`src/rtl/ami_req_arbiter_pkg.sv`:
```
// AOSF1Types: arbiter defaults, request payload layout and quiesce state encoding.
package AOSF1Types;
    localparam int F1_NUM_APPS        = 8;
    localparam int F1_AMI_ARB_MAX_OUT = 16;
    localparam int F1_AMI_ARB_ADDR_W  = 64;
    localparam int F1_AMI_ARB_SIZE_W  = 31;
    localparam int F1_AMI_ARB_WR_W    = 1;
    localparam int F1_AMI_ARB_REQ_W   = F1_AMI_ARB_ADDR_W + F1_AMI_ARB_SIZE_W + F1_AMI_ARB_WR_W;

    typedef struct packed {
        logic [F1_AMI_ARB_ADDR_W-1:0] addr;
        logic [F1_AMI_ARB_SIZE_W-1:0] size;
        logic [F1_AMI_ARB_WR_W-1:0]   wr;
    } ami_req_t;

    typedef enum logic [1:0] {Q_RUN, Q_DRAIN, Q_QUIET} qstate_e;
endpackage

```
`src/rtl/ami_req_arbiter_if.sv`:
```
// ami_req_arbiter_if: app/memory handshake bundle; AMI_ARB_PERF_EN adds perf_sel/perf_cnt.
interface ami_req_arbiter_if
    import AOSF1Types::*;
#(
    parameter int NUM_APPS = F1_NUM_APPS,
    parameter int REQ_W    = F1_AMI_ARB_REQ_W
);
    localparam int IW = $clog2(NUM_APPS);
    logic [NUM_APPS-1:0]       app_req_valid;
    logic [NUM_APPS*REQ_W-1:0] app_req_data;
    logic [NUM_APPS-1:0]       app_req_ready;
    logic                      mem_req_valid;
    logic [REQ_W-1:0]          mem_req_data;
    logic [IW-1:0]             mem_req_app_id;
    logic                      mem_req_ready;
    logic                      mem_resp_done;
    logic [IW-1:0]             mem_resp_app_id;
    logic [NUM_APPS-1:0]       quiesce_req;
    logic [NUM_APPS-1:0]       quiesce_ack;
    logic                      err_underflow;
`ifdef AMI_ARB_PERF_EN
    logic [IW-1:0]             perf_sel;
    logic [31:0]               perf_cnt;
`endif

    modport master (
`ifdef AMI_ARB_PERF_EN
        input  perf_sel,
        output perf_cnt,
`endif
        input  app_req_valid, app_req_data, mem_req_ready, mem_resp_done, mem_resp_app_id, quiesce_req,
        output app_req_ready, mem_req_valid, mem_req_data, mem_req_app_id, quiesce_ack, err_underflow
    );

    modport slave (
`ifdef AMI_ARB_PERF_EN
        output perf_sel,
        input  perf_cnt,
`endif
        output app_req_valid, app_req_data, mem_req_ready, mem_resp_done, mem_resp_app_id, quiesce_req,
        input  app_req_ready, mem_req_valid, mem_req_data, mem_req_app_id, quiesce_ack, err_underflow
    );
endinterface

```
`src/rtl/ami_req_arbiter_rr_pick.sv`:
```
// rr_pick: round-robin pick of the first eligible bit at or after the pointer, wrapping.
module rr_pick #(
    parameter int N  = 8,
    parameter int IW = $clog2(N)
) (
    input  logic [N-1:0]  elig_i,
    input  logic [IW-1:0] ptr_i,
    output logic [N-1:0]  gnt_o,
    output logic [IW-1:0] idx_o,
    output logic          any_o
);
    logic [N-1:0] hi, pick;

    // Prefer candidates at or above the pointer; fall back to the wrapped set.
    assign hi    = elig_i & ~((N'(1) << ptr_i) - N'(1));
    assign pick  = |hi ? hi : elig_i;
    assign gnt_o = pick & (~pick + N'(1));
    assign any_o = |elig_i;

    always_comb begin
        idx_o = '0;
        for (int k = 0; k < N; k++) if (gnt_o[k]) idx_o = IW'(k);
    end
endmodule

```
`src/rtl/ami_req_arbiter.sv`:
```
// ami_req_arbiter: round-robin N-app request arbiter with outstanding limits and quiesce; AMI_ARB_PERF_EN adds grant counters.
module ami_req_arbiter
    import AOSF1Types::*;
#(
    parameter int NUM_APPS = F1_NUM_APPS,
    parameter int REQ_W    = F1_AMI_ARB_REQ_W,
    parameter int MAX_OUT  = F1_AMI_ARB_MAX_OUT
) (
    input logic clk,
    input logic rst_n,
    ami_req_arbiter_if.master bus
);
    localparam int IW = $clog2(NUM_APPS);
    localparam int CW = $clog2(MAX_OUT + 1);

    logic                mem_valid_q, mem_valid_d;
    logic [REQ_W-1:0]    mem_data_q, mem_data_d;
    logic [IW-1:0]       mem_id_q, mem_id_d;
    logic [IW-1:0]       rr_ptr_q, rr_ptr_d;
    logic                err_q, err_d;
    logic [CW-1:0]       out_cnt_q [NUM_APPS];
    logic [CW-1:0]       out_cnt_d [NUM_APPS];
    qstate_e             q_state_q [NUM_APPS];
    qstate_e             q_state_d [NUM_APPS];
    logic [NUM_APPS-1:0] held, elig, gnt, ready_v, inc, dec, ack;
    logic [IW-1:0]       gnt_idx;
    logic                gnt_any, free, acc, do_gnt;

    assign free   = ~mem_valid_q | bus.mem_req_ready;
    assign acc    = mem_valid_q & bus.mem_req_ready;
    assign do_gnt = gnt_any & free;

    // The held request counts against the limit so out_cnt can never pass MAX_OUT.
    always_comb begin
        held = '0;
        elig = '0;
        inc  = '0;
        dec  = '0;
        for (int i = 0; i < NUM_APPS; i++) begin
            held[i] = mem_valid_q && (mem_id_q == IW'(i));
            elig[i] = bus.app_req_valid[i] & ~bus.quiesce_req[i] & ((out_cnt_q[i] + CW'(held[i])) < CW'(MAX_OUT));
            inc[i]  = acc && (mem_id_q == IW'(i));
            dec[i]  = bus.mem_resp_done && (bus.mem_resp_app_id == IW'(i));
        end
    end

    rr_pick #(.N(NUM_APPS), .IW(IW)) u_pick (
        .elig_i (elig),
        .ptr_i  (rr_ptr_q),
        .gnt_o  (gnt),
        .idx_o  (gnt_idx),
        .any_o  (gnt_any)
    );

    assign ready_v = (do_gnt && rst_n) ? gnt : '0;

    always_comb begin
        mem_valid_d = do_gnt | (mem_valid_q & ~bus.mem_req_ready);
        mem_data_d  = do_gnt ? bus.app_req_data[gnt_idx*REQ_W +: REQ_W] : mem_data_q;
        mem_id_d    = do_gnt ? gnt_idx : mem_id_q;
        rr_ptr_d    = !do_gnt ? rr_ptr_q : (gnt_idx == IW'(NUM_APPS - 1)) ? '0 : gnt_idx + 1'b1;
        err_d       = err_q;
        for (int i = 0; i < NUM_APPS; i++) begin
            out_cnt_d[i] = (inc[i] == dec[i]) ? out_cnt_q[i] :
                           inc[i] ? out_cnt_q[i] + 1'b1 :
                           (out_cnt_q[i] != '0) ? out_cnt_q[i] - 1'b1 : out_cnt_q[i];
            err_d = err_d | (dec[i] & ~inc[i] & (out_cnt_q[i] == '0));
        end
    end

    // Drain completes on next-cycle values so the ack shows right after the last response.
    always_comb begin
        ack = '0;
        for (int i = 0; i < NUM_APPS; i++) begin
            q_state_d[i] = q_state_q[i];
            ack[i]       = q_state_q[i] == Q_QUIET;
            unique case (q_state_q[i])
                Q_RUN:   q_state_d[i] = bus.quiesce_req[i] ? Q_DRAIN : Q_RUN;
                Q_DRAIN: q_state_d[i] = (out_cnt_d[i] == '0 && !(mem_valid_d && mem_id_d == IW'(i))) ? Q_QUIET : Q_DRAIN;
                Q_QUIET: q_state_d[i] = bus.quiesce_req[i] ? Q_QUIET : Q_RUN;
                default: q_state_d[i] = Q_RUN;
            endcase
        end
    end

    always_ff @(posedge clk or negedge rst_n) begin
        if (!rst_n) begin
            mem_valid_q <= 1'b0;
            mem_data_q  <= '0;
            mem_id_q    <= '0;
            rr_ptr_q    <= '0;
            err_q       <= 1'b0;
            out_cnt_q   <= '{default: '0};
            q_state_q   <= '{default: Q_RUN};
        end else begin
            mem_valid_q <= mem_valid_d;
            mem_data_q  <= mem_data_d;
            mem_id_q    <= mem_id_d;
            rr_ptr_q    <= rr_ptr_d;
            err_q       <= err_d;
            out_cnt_q   <= out_cnt_d;
            q_state_q   <= q_state_d;
        end
    end

    assign bus.app_req_ready  = ready_v;
    assign bus.mem_req_valid  = mem_valid_q;
    assign bus.mem_req_data   = mem_data_q;
    assign bus.mem_req_app_id = mem_id_q;
    assign bus.quiesce_ack    = ack;
    assign bus.err_underflow  = err_q;

`ifdef AMI_ARB_PERF_EN
    logic [31:0] perf_q [NUM_APPS];
    logic [31:0] perf_out_q;

    always_ff @(posedge clk or negedge rst_n) begin
        if (!rst_n) begin
            perf_q     <= '{default: '0};
            perf_out_q <= '0;
        end else begin
            for (int i = 0; i < NUM_APPS; i++)
                if (ready_v[i] && perf_q[i] != '1) perf_q[i] <= perf_q[i] + 1'b1;
            perf_out_q <= perf_q[bus.perf_sel];
        end
    end

    assign bus.perf_cnt = perf_out_q;
`endif
endmodule
```
`src/flat_wrapper.sv`:
```
// flat-port wrapper written by rule: the top's interface ports become plain ports
module ami_req_arbiter_flat import AOSF1Types::*;
#(
    parameter int NUM_APPS = F1_NUM_APPS,
    parameter int REQ_W    = F1_AMI_ARB_REQ_W,
    parameter int MAX_OUT  = F1_AMI_ARB_MAX_OUT
)
  (clk, rst_n, bus_app_req_valid, bus_app_req_data, bus_mem_req_ready, bus_mem_resp_done, bus_mem_resp_app_id, bus_quiesce_req, bus_app_req_ready, bus_mem_req_valid, bus_mem_req_data, bus_mem_req_app_id, bus_quiesce_ack, bus_err_underflow);
  ami_req_arbiter_if #(.NUM_APPS(NUM_APPS), .REQ_W(REQ_W)) bus_i ();
  input logic clk;
  input logic rst_n;
  input wire logic [$bits(bus_i.app_req_valid)-1:0] bus_app_req_valid;
  input wire logic [$bits(bus_i.app_req_data)-1:0] bus_app_req_data;
  input wire logic [$bits(bus_i.mem_req_ready)-1:0] bus_mem_req_ready;
  input wire logic [$bits(bus_i.mem_resp_done)-1:0] bus_mem_resp_done;
  input wire logic [$bits(bus_i.mem_resp_app_id)-1:0] bus_mem_resp_app_id;
  input wire logic [$bits(bus_i.quiesce_req)-1:0] bus_quiesce_req;
  output wire logic [$bits(bus_i.app_req_ready)-1:0] bus_app_req_ready;
  output wire logic [$bits(bus_i.mem_req_valid)-1:0] bus_mem_req_valid;
  output wire logic [$bits(bus_i.mem_req_data)-1:0] bus_mem_req_data;
  output wire logic [$bits(bus_i.mem_req_app_id)-1:0] bus_mem_req_app_id;
  output wire logic [$bits(bus_i.quiesce_ack)-1:0] bus_quiesce_ack;
  output wire logic [$bits(bus_i.err_underflow)-1:0] bus_err_underflow;
  assign bus_i.app_req_valid = bus_app_req_valid;
  assign bus_i.app_req_data = bus_app_req_data;
  assign bus_i.mem_req_ready = bus_mem_req_ready;
  assign bus_i.mem_resp_done = bus_mem_resp_done;
  assign bus_i.mem_resp_app_id = bus_mem_resp_app_id;
  assign bus_i.quiesce_req = bus_quiesce_req;
  assign bus_app_req_ready = bus_i.app_req_ready;
  assign bus_mem_req_valid = bus_i.mem_req_valid;
  assign bus_mem_req_data = bus_i.mem_req_data;
  assign bus_mem_req_app_id = bus_i.mem_req_app_id;
  assign bus_quiesce_ack = bus_i.quiesce_ack;
  assign bus_err_underflow = bus_i.err_underflow;
  ami_req_arbiter #(.NUM_APPS(NUM_APPS), .REQ_W(REQ_W), .MAX_OUT(MAX_OUT)) u_core (.clk(clk), .rst_n(rst_n), .bus(bus_i));
endmodule
```
`config.mk`:
```
export PLATFORM = ihp-sg13g2
export DESIGN_NAME = ami_req_arbiter_flat
export DESIGN_NICKNAME = d
export VERILOG_FILES = /design/src/rtl/ami_req_arbiter_pkg.sv /design/src/rtl/ami_req_arbiter_if.sv /design/src/rtl/ami_req_arbiter_rr_pick.sv /design/src/rtl/ami_req_arbiter.sv /design/src/flat_wrapper.sv
export SDC_FILE = /design/constraint.sdc
export NUM_CORES = 1
export LEC_CHECK = 0
export BUFFER_PORTS_ARGS = -buffer_cell sg13g2_buf_1
export CAP_MARGIN = 20
export CORE_AREA = 24 24 289 292
export DETAILED_ROUTE_END_ITERATION = 8
export DIE_AREA = 0 0 313 316
export PLACE_DENSITY_LB_ADDON = 0.05
export SYNTH_ARGS = -nofsm -noshare
export SYNTH_HDL_FRONTEND = slang
export SYNTH_SLANG_ARGS = --single-unit
```
`constraint.sdc`:
```
create_clock -name clk -period 2.7 [get_ports clk]
set_clock_uncertainty 0.15 [all_clocks]
set_input_delay 0.405 -clock clk [delete_from_list [all_inputs] [get_ports clk]]
set_output_delay 0.405 -clock clk [all_outputs]
set_load 0.01 [all_outputs]
```
-- After elaboration in Yosys (flattened, before gate mapping)
Index checks and enable logic that the tools add are counted.
- equal/unequal tests: 46
- mux-type cells: 67
- shift operators: 2
- add/sub/neg operators: 27
- reductions and logical operators: 86
- bitwise logic cells: 67
- $lt $le $gt $ge: 8
- multiply operators: 1
- operators by type and width (operator ; count):
    768-bit by 11-bit variable part select with 96-bit output ; 1
    5-bit two-way mux ; 24
    5-bit logical NOT ; 16
    2-bit case mux with 3 select lines ; 8
    1-bit logical AND ; 41
    5-bit by 1-bit adder with 5-bit output ; 8
    5-bit by 1-bit adder with 5-bit output, second input constant ; 8
    5-bit < comparator, second input constant ; 8
    5-bit nonzero test ; 8
    5-bit by 1-bit subtractor with 5-bit output, second input constant ; 8
    3-bit == test, second input constant ; 13
    1-bit bitwise AND ; 35
    2-bit two-way mux ; 16
    3-bit two-way mux ; 8
    3-bit by 2-bit == test with 1-bit output, second input constant ; 6
    1-bit inverter ; 18
    8-bit bitwise AND ; 2
    2-bit by 1-bit == test with 1-bit output, second input constant ; 8
    2-bit == test, second input constant ; 8
    2-bit logical NOT ; 8
    8-bit two-way mux ; 2
    8-bit inverter ; 2
    8-bit OR reduction ; 2
    1-bit bitwise OR ; 10
    other kinds (10) ; 36
- register bits after elaboration: 160
- input bits: 791

-- Logic depth before layout (Yosys ltp)
Gate-level depths: netlist (run 1).
- depth in word-level cells: 25
- mapped depth: 19

-- Hierarchy
From an unflattened synthesis (run 1), not the netlist that was laid out.
- cells, all modules: 1551
- area, all modules: 26164.9 µm²
- modules (own cells, without submodules) (module ; area each (µm²) ; sequential area each (µm²) ; times used ; cells an instance):
    ami_req_arbiter ; 25361.2 ; 7838.2 ; 1 ; 1467
    rr_pick ; 803.7 ; 0.0 ; 1 ; 84

-- Least setup slack after synthesis (run 1)
Ideal clock, no wire load.
- kind: register to register
- from: register u_core.out_cnt_q[27] in the netlist's numbering
- to: register u_core.mem_data_q[10] (netlist: u_core.bus.mem_req_data[10])
- data required time: 2428 ps
- path buffers: 7
- library setup time: 122 ps
- cell stages (with the launch flop): 17
- slack: 256 ps
- period minus slack after synthesis: 2444 ps
- arrival: 2172 ps
- path through: dfrbpq_1 > buf_8 > and4_1 > buf_2 > and4_1 > buf_4 > mux2_1 > buf_4 > o21ai_1 > nand3_1 > a221oi_1 > buf_4 > buf_8 > buf_2 > mux2_1 > mux4_1 > mux2_1
- cells in the longest elaborated chain, start to end: 18
- elaborated cells between the ends (all ways): 20
- classes of those cells: add/sub (2); mul (1); order compare (1); shift (1); mux (8); bitwise (5); reduce/logical (2)
- RTL lines (item ; RTL line ; text):
    from (decl) ; ami_req_arbiter.sv:21 ; logic [CW-1:0] out_cnt_q [NUM_APPS];
    from (signal assigned) ; ami_req_arbiter.sv:101 ; out_cnt_q <= out_cnt_d;
    5-bit by 1-bit adder with 5-bit output (*) ; ami_req_arbiter.sv:41 ; elig[i] = bus.app_req_valid[i] & ~bus.quiesce_req[i] & ((out_cnt_q[i] + CW'(held[i])) < CW'(MAX_OUT));
    5-bit < comparator (*) ; ami_req_arbiter.sv:41 ;
    1-bit bitwise AND (*) ; ami_req_arbiter.sv:41 ;
    8-bit bitwise AND ; ami_req_arbiter_rr_pick.sv:15 ; assign hi = elig_i & ~((N'(1) << ptr_i) - N'(1));
    8-bit OR reduction ; ami_req_arbiter_rr_pick.sv:16 ; assign pick = |hi ? hi : elig_i;
    8-bit two-way mux ; ami_req_arbiter_rr_pick.sv:16 ;
    8-bit inverter ; ami_req_arbiter_rr_pick.sv:17 ; assign gnt_o = pick & (~pick + N'(1));
    8-bit by 1-bit adder with 8-bit output ; ami_req_arbiter_rr_pick.sv:17 ;
    8-bit bitwise AND ; ami_req_arbiter_rr_pick.sv:17 ;
    1-bit two-way mux ; ami_req_arbiter_rr_pick.sv:22 ; for (int k = 0; k < N; k++) if (gnt_o[k]) idx_o = IW'(k);
    3-bit two-way mux (6 in a row) ; ami_req_arbiter_rr_pick.sv:22 ;
    3-bit by 2-bit multiplier with 5-bit output ; ami_req_arbiter.sv:59 ; mem_data_d = do_gnt ? bus.app_req_data[gnt_idx*REQ_W +: REQ_W] : mem_data_q;
    768-bit by 11-bit variable part select with 96-bit output ; ami_req_arbiter.sv:59 ;
    to (signal assigned) ; ami_req_arbiter.sv:97 ; mem_data_q <= mem_data_d;
    to (decl) ; ami_req_arbiter.sv:17 ; logic [REQ_W-1:0] mem_data_q, mem_data_d;
Mark *: on every way between the ends. The rest lies on a longest branch, timed or not.
A chain may end at the register's enable or synchronous reset.

-- Worst setup path in the final report (run 1)
- from: register u_core.out_cnt_q[35] in the netlist's numbering
- to: output bus_app_req_ready[5]
- cells in the longest elaborated chain, start to end: 10
- elaborated cells between the ends (all ways): 13
- classes of those cells: add/sub (2); order compare (1); mux (2); bitwise (5); reduce/logical (3)
- RTL lines (item ; RTL line ; text):
    5-bit by 1-bit adder with 5-bit output (*) ; ami_req_arbiter.sv:41 ;
    5-bit < comparator (*) ; ami_req_arbiter.sv:41 ;
    1-bit bitwise AND (*) ; ami_req_arbiter.sv:41 ;
    8-bit bitwise AND ; ami_req_arbiter_rr_pick.sv:15 ;
    8-bit OR reduction ; ami_req_arbiter_rr_pick.sv:16 ;
    8-bit two-way mux ; ami_req_arbiter_rr_pick.sv:16 ;
    8-bit inverter ; ami_req_arbiter_rr_pick.sv:17 ;
    8-bit by 1-bit adder with 8-bit output ; ami_req_arbiter_rr_pick.sv:17 ;
    8-bit bitwise AND ; ami_req_arbiter_rr_pick.sv:17 ;
    8-bit two-way mux (*) ; ami_req_arbiter.sv:55 ; assign ready_v = (do_gnt && rst_n) ? gnt : '0;
    to (decl) ; flat_wrapper.sv:18 ; output wire logic [$bits(bus_i.app_req_ready)-1:0] bus_app_req_ready;
Marked as above.

==> results_dict.tcl, run 1 <==
set metrics [dict create \
    num_rows 70 \
    power_frac_comb_pct 60.0 \
    dieHeight_um 316 \
    routabilityCongestion 0.763 \
    synth.distinct_cells 38 \
    nWellTaps 0 \
    grt_usage_pct 16.1 \
    r2r_cells 17 \
    synth_comb_area_leader "multiplexers" \
    grt_max_degree 17 \
    wl_metal2_um 59000 \
    layout.nets 3807 \
    fmax_ghz 0.354 \
    max_cap_viol_count 0 \
    worstHoldPathCells 3 \
    placed_cell_area_sq_um 35800 \
    powerDensity_nw_per_um2 485 \
    violations "max-fanout violations, negative setup slack" \
    required_ns 2.14 \
    drt_iter0_drc 1368 \
    drv_fanout 1 \
    detail-route-antenna-nets 0 \
    wl_um 128000 \
    num_io_pins 908 \
    clockRootBuffer "buf_8" \
    numPortBuffers 907 \
    finalPower_mw 19.4 \
    dr_wl_metal4_um 6850 \
    gr-total-overflow 0 \
    cp.arrival_ns 2.27 \
    crit_buf_inv 3 \
    fin_crit_ns 2.83 \
    yosys_register_bits 160 \
    synth_warnings 1 \
    drive_above_1_share_pct 9.69 \
    grt_first_pass_wirelength_um 169000 \
    grt_pass1_vias 19400 \
    cts.clk_slew.worst_paths_ns 0.03 \
    endpoint_kind "primary output" \
    via_per_inst 6.29 \
    num_vias 19000 \
    antenna_found_initial 3 \
    cts_tree "built" \
    postSynthCellCount 1891 \
    synth_xor_area_share_pct 0.401 \
    syn_nets 2682 \
    areaGrowthSynthToFinish_pct 38.3 \
    ys_dominant_reg_cell "dfrbpq_1" \
    ctsLongestPathBuffers 3 \
    synth_compound_area_share_pct 12.4 \
    cellLeakagePower_nw 2150 \
    yosysSeqAreaShare_pct 27.0 \
    outcome "finished, violations left" \
    wl_metal3_um 61400 \
    maxSlewViolCount 0 \
    power_frac_clock_pct 13.4 \
    synth_simple_gate_area_share_pct 11.1 \
    tightest_slew_ns 0.330 \
    worst-setup-path-type "reg -> out" \
    holdCritPathClass "in -> reg" \
    grt_setup_unrepaired "yes" \
    h-tree-depth 5 \
    cp-start-kind "flip-flop" \
    clkLatencyLatePin_ns 0.38 \
    critical_path.top_delay_family "simple AND/OR/NAND/NOR gates" \
    min_period_over_period_pct 105 \
    fin_ws_ns -0.128 \
    wl_per_cell_um 42.4 \
    drc_errors 0 \
    cts_inserted_buffers 49 \
    p_seq_share_pct 26.6 \
    firstDrtPassIters 5 \
    crit_cells 12 \
    p_sw_mw 6.28 \
    swShare_pct 32.3 \
    ir_drop_mv 12.6 \
    top_layer "Metal5" \
    die_w_um 313 \
    die_area_sq_um 98900 \
    hold_viol 0 \
    slowest_stage "mux2_1" \
    intPower_mw 13.2 \
    slew_headroom_pct 86.8 \
    clock_sinks 160 \
    syn_area_sq_um 29000 \
    cp_max_fo 3 \
    core_sq_um 70100 \
    start_util_pct 41.4 \
    path_cells "nand4_1, buf_4, nor4_2, mux2_1, o21ai_1, nand3_1, buf_2, a21oi_2, nand3_1, nand2b_2, nor3_2, buf_2" \
    critPathMaxStageDelay_ns 0.21 \
    synthMuxAreaShare_pct 32.2 \
    syn_avg_cell_area_sq_um 15.3 \
    stdcell_area_sq_um 40100 \
    setup_viol 13 \
    dp.final_hpwl_um 114000 \
]
==> through the flow <==
stage | hold WS [ns] | cells | utilization [%] | setup TNS (ns) | worst slack [ns]
after floorplan | 0.107 | 1891 | - | 0 | 0.256
after global placement | 0.120 | 2860 | 51.1 | -0.252 | -0.0557
after detailed placement | 0.123 | 2862 | 51.1 | -2.18 | -0.205
after CTS | 0.0398 | 2930 | 53.6 | -0.216 | -0.110
after global routing | 0.0362 | 3017 | 57.2 | -14.88 | -0.308
final | 0.0666 | 3018 | 57.2 | -0.489 | -0.128
==> power groups by stage <==
stage | logic [mW] | clock network [mW] | registers, mW
floorplan | 7.06 | 0 | 5.09
global placement | 9.69 | 0 | 5.16
detailed placement | 9.80 | 0 | 5.15
CTS | 9.84 | 2.63 | 5.17
global route | 12.3 | 2.76 | 5.27
finish | 11.7 | 2.61 | 5.17
==> worst register-to-register path, stage delays in order, from the launching register on <==
cell and delay [ns]:
dfrbpq_2 0.21, buf_2 0.09, nand4_1 0.15, buf_1 0.11
o21ai_1 0.09, nand3b_1 0.16, buf_2 0.12, and4_1 0.11
buf_2 0.09, a221oi_1 0.23, nand3_1 0.21, a21oi_2 0.14
buf_8 0.13, buf_8 0.08, buf_16 0.08, buf_8 0.08
mux4_1 0.24, mux2_1 0.12
==> final timing paths <==
check | from | to | slack (ns)
worst max-delay path | u_core.out_cnt_q[35] | bus_app_req_ready[5] | -0.13
worst min-delay path | bus_quiesce_req[2] | u_core.q_state_q[11] | 0.07
worst max register to register | u_core.bus.mem_req_valid | u_core.bus.mem_req_data[39] | -0.02
worst min register to register | u_core.q_state_q[11] | u_core.q_state_q[11] | 0.13
max in group asynchronous | rst_n | u_core.bus.mem_req_data[39] | 1.05
min in group asynchronous | rst_n | u_core.out_cnt_q[37] | 0.29
==> state kept, by name (all words and copies together) (netlist names) <==
signal	flops
u_core.bus.err_underflow	1
u_core.bus.mem_req_app_id	3
u_core.bus.mem_req_data	96
u_core.bus.mem_req_valid	1
u_core.out_cnt_q	40
u_core.q_state_q	16
u_core.rr_ptr_q	3
==> cell families (layout without fill, tap and decap cells) <==
family,Yosys count,count (layout)
muxes,409,409
other,0,4
and+or+nand+nor,347,347
AOI/OAI and AO/OA,343,343
xor gates and xnor gates,8,8
buffers and inverters,624,1747
DFF,160,160
==> cells in the mapped netlist, types with 3 or more instances <==
| cell type | n | area share [%] |
|---|---|---|
| xnor2_1 | 6 | 0.30 |
| mux2_1 | 311 | 19 |
| nand2_2 | 4 | 0.15 |
| or3_1 | 3 | 0.13 |
| nand2b_1 | 24 | 0.75 |
| or2_1 | 11 | 0.34 |
| nand3_1 | 30 | 0.94 |
| dfrbpq_1 | 160 | 27 |
| buf_2 | 78 | 2.4 |
| nor4_1 | 21 | 0.79 |
| inv_1 | 428 | 8.0 |
| or4_1 | 4 | 0.20 |
| nor2_1 | 64 | 1.6 |
| buf_8 | 17 | 1.4 |
| a21oi_2 | 7 | 0.35 |
| and4_1 | 6 | 0.30 |
| and3_1 | 7 | 0.31 |
| buf_1 | 59 | 1.5 |
| a22oi_1 | 198 | 7.4 |
| a221oi_1 | 8 | 0.40 |
| nor3_1 | 31 | 0.97 |
| nor2b_1 | 23 | 0.72 |
| buf_4 | 29 | 1.5 |
| o21ai_1 | 74 | 2.3 |
| a21o_1 | 17 | 0.74 |
| and2_1 | 26 | 0.81 |
| buf_16 | 13 | 2.0 |
| nand2_1 | 56 | 1.4 |
| nor3_2 | 4 | 0.23 |
| mux4_1 | 96 | 13 |
| nand4_1 | 13 | 0.49 |
| nand3b_1 | 15 | 0.66 |
| a21oi_1 | 39 | 1.2 |
==> what timing repair did <==
action / in CTS / in global routing
setup endpoints to repair: 38 / 105
hold buffers: 0 / 0
gates resized for setup: 27 / 185
setup buffers: 19 / 90
pin swaps: 13 / 42
==> final cells by class <==
cell class,instances,area [sq um]
fillers,3945,30000
multi-input cells,1107,16400
repair buffers,1270,12000
flip-flops and latches,160,7850
inverters,428,2330
clock buffers,49,1500
diodes,4,21.8
==> placed cells by master (no fill, tap or decap), drive strengths merged <==
cell type     n
mux4         96
xor2          2
and3          9
antennanp     4
inv         428
nor2         64
nand3        30
nand2        60
mux2        313
nand2b       24
a221oi        8
and4          7
nand4        13
nor2b        23
nand3b       15
nor4         23
nor3         35
and2         26
buf        1319
or2          11
dfrbpq      160
a21oi        46
o21ai        74
a21o         17
xnor2         6
or4           4
a22oi       198
or3           3
==> per-layer routing <==
metal   GRT usage, %  vias up
Metal1             -     8942
Metal2          35.1     9207
Metal3          28.0      789
Metal4          1.38       36
Metal5         0.542        -
(Power assumes the default switching activity.)
==> inputs of run 2 (changes only) <==
- HOLD_SLACK_MARGIN: unset -> 0.08
- clock period: 2.7 -> 3.1 ns (I/O delays scaled with it)
==> run 2 against run 1 <==
  * Cell count fell by 4.0%
  * Highest routed layer unchanged
  * Sequential share of layout area rose by 1.7 points
  * Critical endpoint is now u_core.bus.mem_req_data[92]
  * First-iteration DRC count rose by 7.1%
  * The flow finishes with violations (max-fanout violations)
==> results_dict.tcl, run 2 (synthesis results as in run 1) <==
set metrics [dict create \
    holdCritPathClass "reg -> reg" \
    min_period_over_period_pct 94.5 \
    drt_iter0_drc 1465 \
    cp-start-kind "flip-flop" \
    num_io_pins 908 \
    start_util_pct 41.4 \
    slew_headroom_pct 86.6 \
    layout.nets 3689 \
    die_w_um 313 \
    max_cap_viol_count 0 \
    drive_above_1_share_pct 4.80 \
    routabilityCongestion 0.757 \
    ctsLongestPathBuffers 3 \
    fmax_ghz 0.341 \
    tightest_slew_ns 0.335 \
    crit_cells 16 \
    wl_metal2_um 58100 \
    dp.final_hpwl_um 115000 \
    via_per_inst 6.40 \
    crit_buf_inv 6 \
    finalPower_mw 14.9 \
    firstDrtPassIters 5 \
    clockRootBuffer "buf_8" \
    maxSlewViolCount 0 \
    cts_inserted_buffers 49 \
    cts_tree "built" \
    dr_wl_metal4_um 6810 \
    fin_crit_ns 2.93 \
    fill_cells 4235 \
    cp.arrival_ns 3.03 \
    wl_per_cell_um 43.7 \
    r2r_cells 16 \
    grt_pass1_vias 19000 \
    stdcell_area_sq_um 36800 \
    worstHoldPathCells 1 \
    largest_reg_flops 96 \
    outcome "finished, violations left" \
    critical_path.top_delay_family "simple AND/OR/NAND/NOR gates" \
    crit_path_start "u_core.bus.mem_req_app_id[2]" \
    core_sq_um 70100 \
    violations "max-fanout violations" \
    fin_util_pct 52.5 \
    mostFrequentLayoutCells "buf_1, inv_1, mux2_1" \
    detail-route-antenna-nets 0 \
    placed_cell_area_sq_um 35100 \
    areaGrowthSynthToFinish_pct 26.9 \
    drv_fanout 1 \
    clkLatencyLatePin_ns 0.38 \
    path_cells "buf_1, nand4_1, nor3_1, nand3b_1, buf_4, and4_1, and2_1, a21oi_2, buf_1, nand2_1, buf_2, buf_2, buf_1, a22oi_1, mux4_1, mux2_1" \
    h-tree-depth 5 \
    grt_usage_pct 16.1 \
    cp_max_fo 8 \
    drc_errors 0 \
    hold_viol 0 \
    gr-total-overflow 0 \
    wl_um 127000 \
    wl_metal3_um 60900 \
    critPathMaxStageDelay_ns 0.24 \
    slowest_stage "dfrbpq_1" \
    hold_start "u_core.q_state_q[11]" \
    required_ns 3.20 \
    grt_first_pass_wirelength_um 168000 \
    numPortBuffers 907 \
    num_rows 70 \
    clock_sinks 160 \
    setup_viol 0 \
    crit_path_frequent_cell "buf_1" \
    powerDensity_nw_per_um2 406 \
    die_area_sq_um 98900 \
    nWellTaps 0 \
    dieHeight_um 316 \
    final_common_cell "buf_1" \
    cellLeakagePower_nw 2260 \
    r2r_start "u_core.bus.mem_req_app_id[2]" \
    antenna_found_initial 2 \
    grt_max_degree 17 \
    worst-setup-path-type "reg -> reg" \
    endpoint_kind "flip-flop" \
    ir_drop_mv 5.74 \
    cts.clk_slew.worst_paths_ns 0.03 \
    num_vias 18600 \
]
run 2: cell count changes in the layout (fill, tap and decap cells not counted), moves of 8 or more:
cell and change:
buf_16 -40, buf_2 -30, buf_4 -11, buf_8 -41, mux2_1 +8, mux2_2 -8
run 2: metrics by stage:
stage,hold WS (ns),setup WS (ns),setup TNS [ns],cells
2_1_floorplan,0.107,0.656,0,1891
3_3_place_gp,0.120,0.198,0,2826
3_5_place_dp,0.122,0.000504,0,2827
4_1_cts,0.102,0.00484,0,2878
5_1_grt,0.112,-0.0240,-0.0528,2898
6_report,0.130,0.170,0,2898
run 2: final timing paths:
kind | end | slack, ns
max reg2reg | u_core.bus.mem_req_data[92] | 0.17
min | u_core.q_state_q[11] | 0.13
max in group asynchronous | u_core.bus.mem_req_data[95] | 1.32
min in group asynchronous | u_core.out_cnt_q[29] | 0.41
max | u_core.bus.mem_req_data[92] | 0.17
min reg2reg | u_core.q_state_q[11] | 0.13
run 2: timing repair:
| action | in CTS | in global routing |
|---|---|---|
| pin swaps | 2 | 10 |
| setup endpoints to repair | 2 | 40 |
| hold endpoints to repair | 0 | 0 |
| setup buffers | 2 | 18 |
| hold buffers | 0 | 0 |
| resized for setup | 2 | 6 |
run 2: report_power, final:
part,total (mW),switching (mW),internal [mW]
sequential,4.54,0.479,4.07
clock,2.24,0.712,1.53
combinational,8.15,3.86,4.28
total,14.9,5.05,9.88
run 2: area by class of cell:
type	count	area, sq um	share of cell area (%)
multi-input cells	1107	16300	44.3
inverters	428	2330	6.33
diodes	2	10.9	0.0296
flip-flops and latches	160	7840	21.3
repair buffers	1152	8810	23.9
clock buffers	49	1500	4.09
run 2: per-layer routing:
metal	GRT usage, %	part of all wire [%]	vias to the layer above
Metal5	0.418	0.79	-
Metal4	1.12	5.4	36
Metal3	28.0	48	773
Metal2	35.5	46	9039
Metal1	-	-	8709
==> inputs of run 3 (changes only) <==
- CTS_CLUSTER_DIAMETER: unset -> 80
- PLACE_DENSITY: unset -> 0.71
- PLACE_DENSITY_LB_ADDON: 0.05 -> unset
==> run 3 against run 2 <==
  * The run still ends with max-fanout violations unresolved
  * Register-to-register slack got worse by 0.05 ns
  * Flip-flop and latch count unchanged
  * Clock power about the same
  * Worst setup slack got worse by 0.052 ns
  * Power increased by 1.2%
  * Via count increased by 3.9%
  * Die area unchanged
  * Combinational power about the same
  * Utilization increased by 0.080 points
  * Largest power group unchanged
==> results_dict.tcl, run 3 (synthesis results as in run 1) <==
set metrics [dict create \
    fin_util_pct 52.6 \
    grt_pass1_vias 18900 \
    drc_errors 0 \
    areaGrowthSynthToFinish_pct 27.1 \
    wl_um 133000 \
    numPortBuffers 907 \
    grt_max_degree 17 \
    detail-route-antenna-nets 0 \
    layout.nets 3688 \
    cts.clk_slew.worst_paths_ns 0.03 \
    min_period_over_period_pct 96.2 \
    setup_viol 0 \
    via_per_inst 6.66 \
    ctsLongestPathBuffers 3 \
    dieHeight_um 316 \
    die_w_um 313 \
    routabilityCongestion 0.782 \
    ctsHoldBuffers 0 \
    core_sq_um 70100 \
    nWellTaps 0 \
    powerDensity_nw_per_um2 410 \
    hold_viol 0 \
    ir_drop_mv 6.47 \
    clockRootBuffer "buf_8" \
    antenna_found_initial 6 \
    endpoint_kind "flip-flop" \
    firstDrtPassIters 5 \
    required_ns 3.21 \
    num_io_pins 908 \
    fmax_ghz 0.335 \
    fin_crit_ns 2.98 \
    slew_headroom_pct 84.0 \
    gr-total-overflow 0 \
    max_cap_viol_count 0 \
    outcome "finished, violations left" \
    holdCritPathClass "in -> reg" \
    tightest_slew_ns 0.402 \
    mostFrequentLayoutCells "buf_1, inv_1, mux2_1" \
    r2r_cells 15 \
    clkLatencyLatePin_ns 0.37 \
    violations "max-fanout violations" \
    drv_fanout 1 \
    num_rows 70 \
    h-tree-depth 5 \
    num_vias 19300 \
    cts_inserted_buffers 49 \
    final.setup.tns_ns 0 \
    worstHoldPathCells 3 \
    cp-start-kind "flip-flop" \
    cp_max_fo 8 \
    drt_iter0_drc 1934 \
    maxSlewViolCount 0 \
    cp.arrival_ns 3.09 \
    die_area_sq_um 98900 \
    start_util_pct 41.4 \
    clock_sinks 160 \
    grt_usage_pct 16.8 \
    worst-setup-path-type "reg -> reg" \
    cts_tree "built" \
    wl_per_cell_um 45.8 \
    grt_setup_unrepaired "yes" \
    final_common_cell "buf_1" \
    largest_reg_flops 96 \
    dp.final_hpwl_um 121000 \
    cellLeakagePower_nw 2300 \
    grt_first_pass_wirelength_um 174000 \
    drive_above_1_share_pct 5.49 \
]
==> run 3: path summary, 6_finish.rpt <==
path / end / start / slack (ns)
hold reg to reg: u_core.q_state_q[11] / u_core.q_state_q[11] / 0.13
setup reg to reg: u_core.bus.mem_req_data[13] / u_core.bus.mem_req_app_id[2] / 0.12
min in group asynchronous: u_core.out_cnt_q[18] / rst_n / 0.32
max in group asynchronous: u_core.bus.mem_req_data[2] / rst_n / 1.46
setup / recovery: u_core.bus.mem_req_data[13] / u_core.bus.mem_req_app_id[2] / 0.12
hold / removal: u_core.q_state_q[11] / bus_quiesce_req[2] / 0.12
==> run 3: stage by stage <==
stage / hold WS, ns / std cells / setup WS [ns] / area [sq um] / power (mW)
2_1_floorplan: 0.107 / 1891 / 0.656 / 29000 / 10.6
3_3_place_gp: 0.119 / 2824 / 0.111 / 35100 / 12.4
3_5_place_dp: 0.125 / 2826 / -0.193 / 35100 / 12.7
4_1_cts: 0.102 / 2879 / 0.0404 / 36600 / 15.0
5_1_grt: 0.115 / 2898 / -0.00674 / 36900 / 15.8
6_report: 0.124 / 2898 / 0.118 / 36900 / 15.1
==> run 3: timing repair <==
| item | 4_1_cts | 5_1_grt |
|---|---|---|
| setup buffers | 4 | 16 |
| pin swaps | 1 | 10 |
| cloned | 0 | 0 |
| endpoints found under the setup margin | 15 | 54 |
| resized for setup | 9 | 13 |
==> run 3: cell type report <==
class / count / area (sq um)
inverter: 428 / 2330
clock buffer: 49 / 1500
sequential: 160 / 7840
timing repair buffer: 1151 / 8820
antenna: 3 / 16.3
multi-input combinational: 1107 / 16300
fill: 4002 / 33300
==> run 3: critical path, stage by stage, from the launching register on <==
cell	delay (ns)
dfrbpq_1	0.23
buf_2	0.15
nand4_1	0.17
o21ai_1	0.16
nand3b_1	0.20
and4_2	0.19
and2_1	0.18
a221oi_1	0.22
buf_8	0.14
buf_8	0.07
buf_2	0.12
buf_2	0.15
buf_2	0.16
mux2_1	0.20
mux4_1	0.24
mux2_1	0.13
==> run 3: routing by layer <==
| layer | global-route usage (%) | wire [um] |
|---|---|---|
| Metal2 | 35.8 | 55400 |
| Metal5 | 0.674 | 1720 |
| Metal4 | 1.97 | 11600 |
| Metal3 | 29.3 | 63900 |
==> run 3: where the power goes <==
group,switching [mW],internal [mW]
sequential,0.613,4.07
clock,0.730,1.53
combinational,3.87,4.31
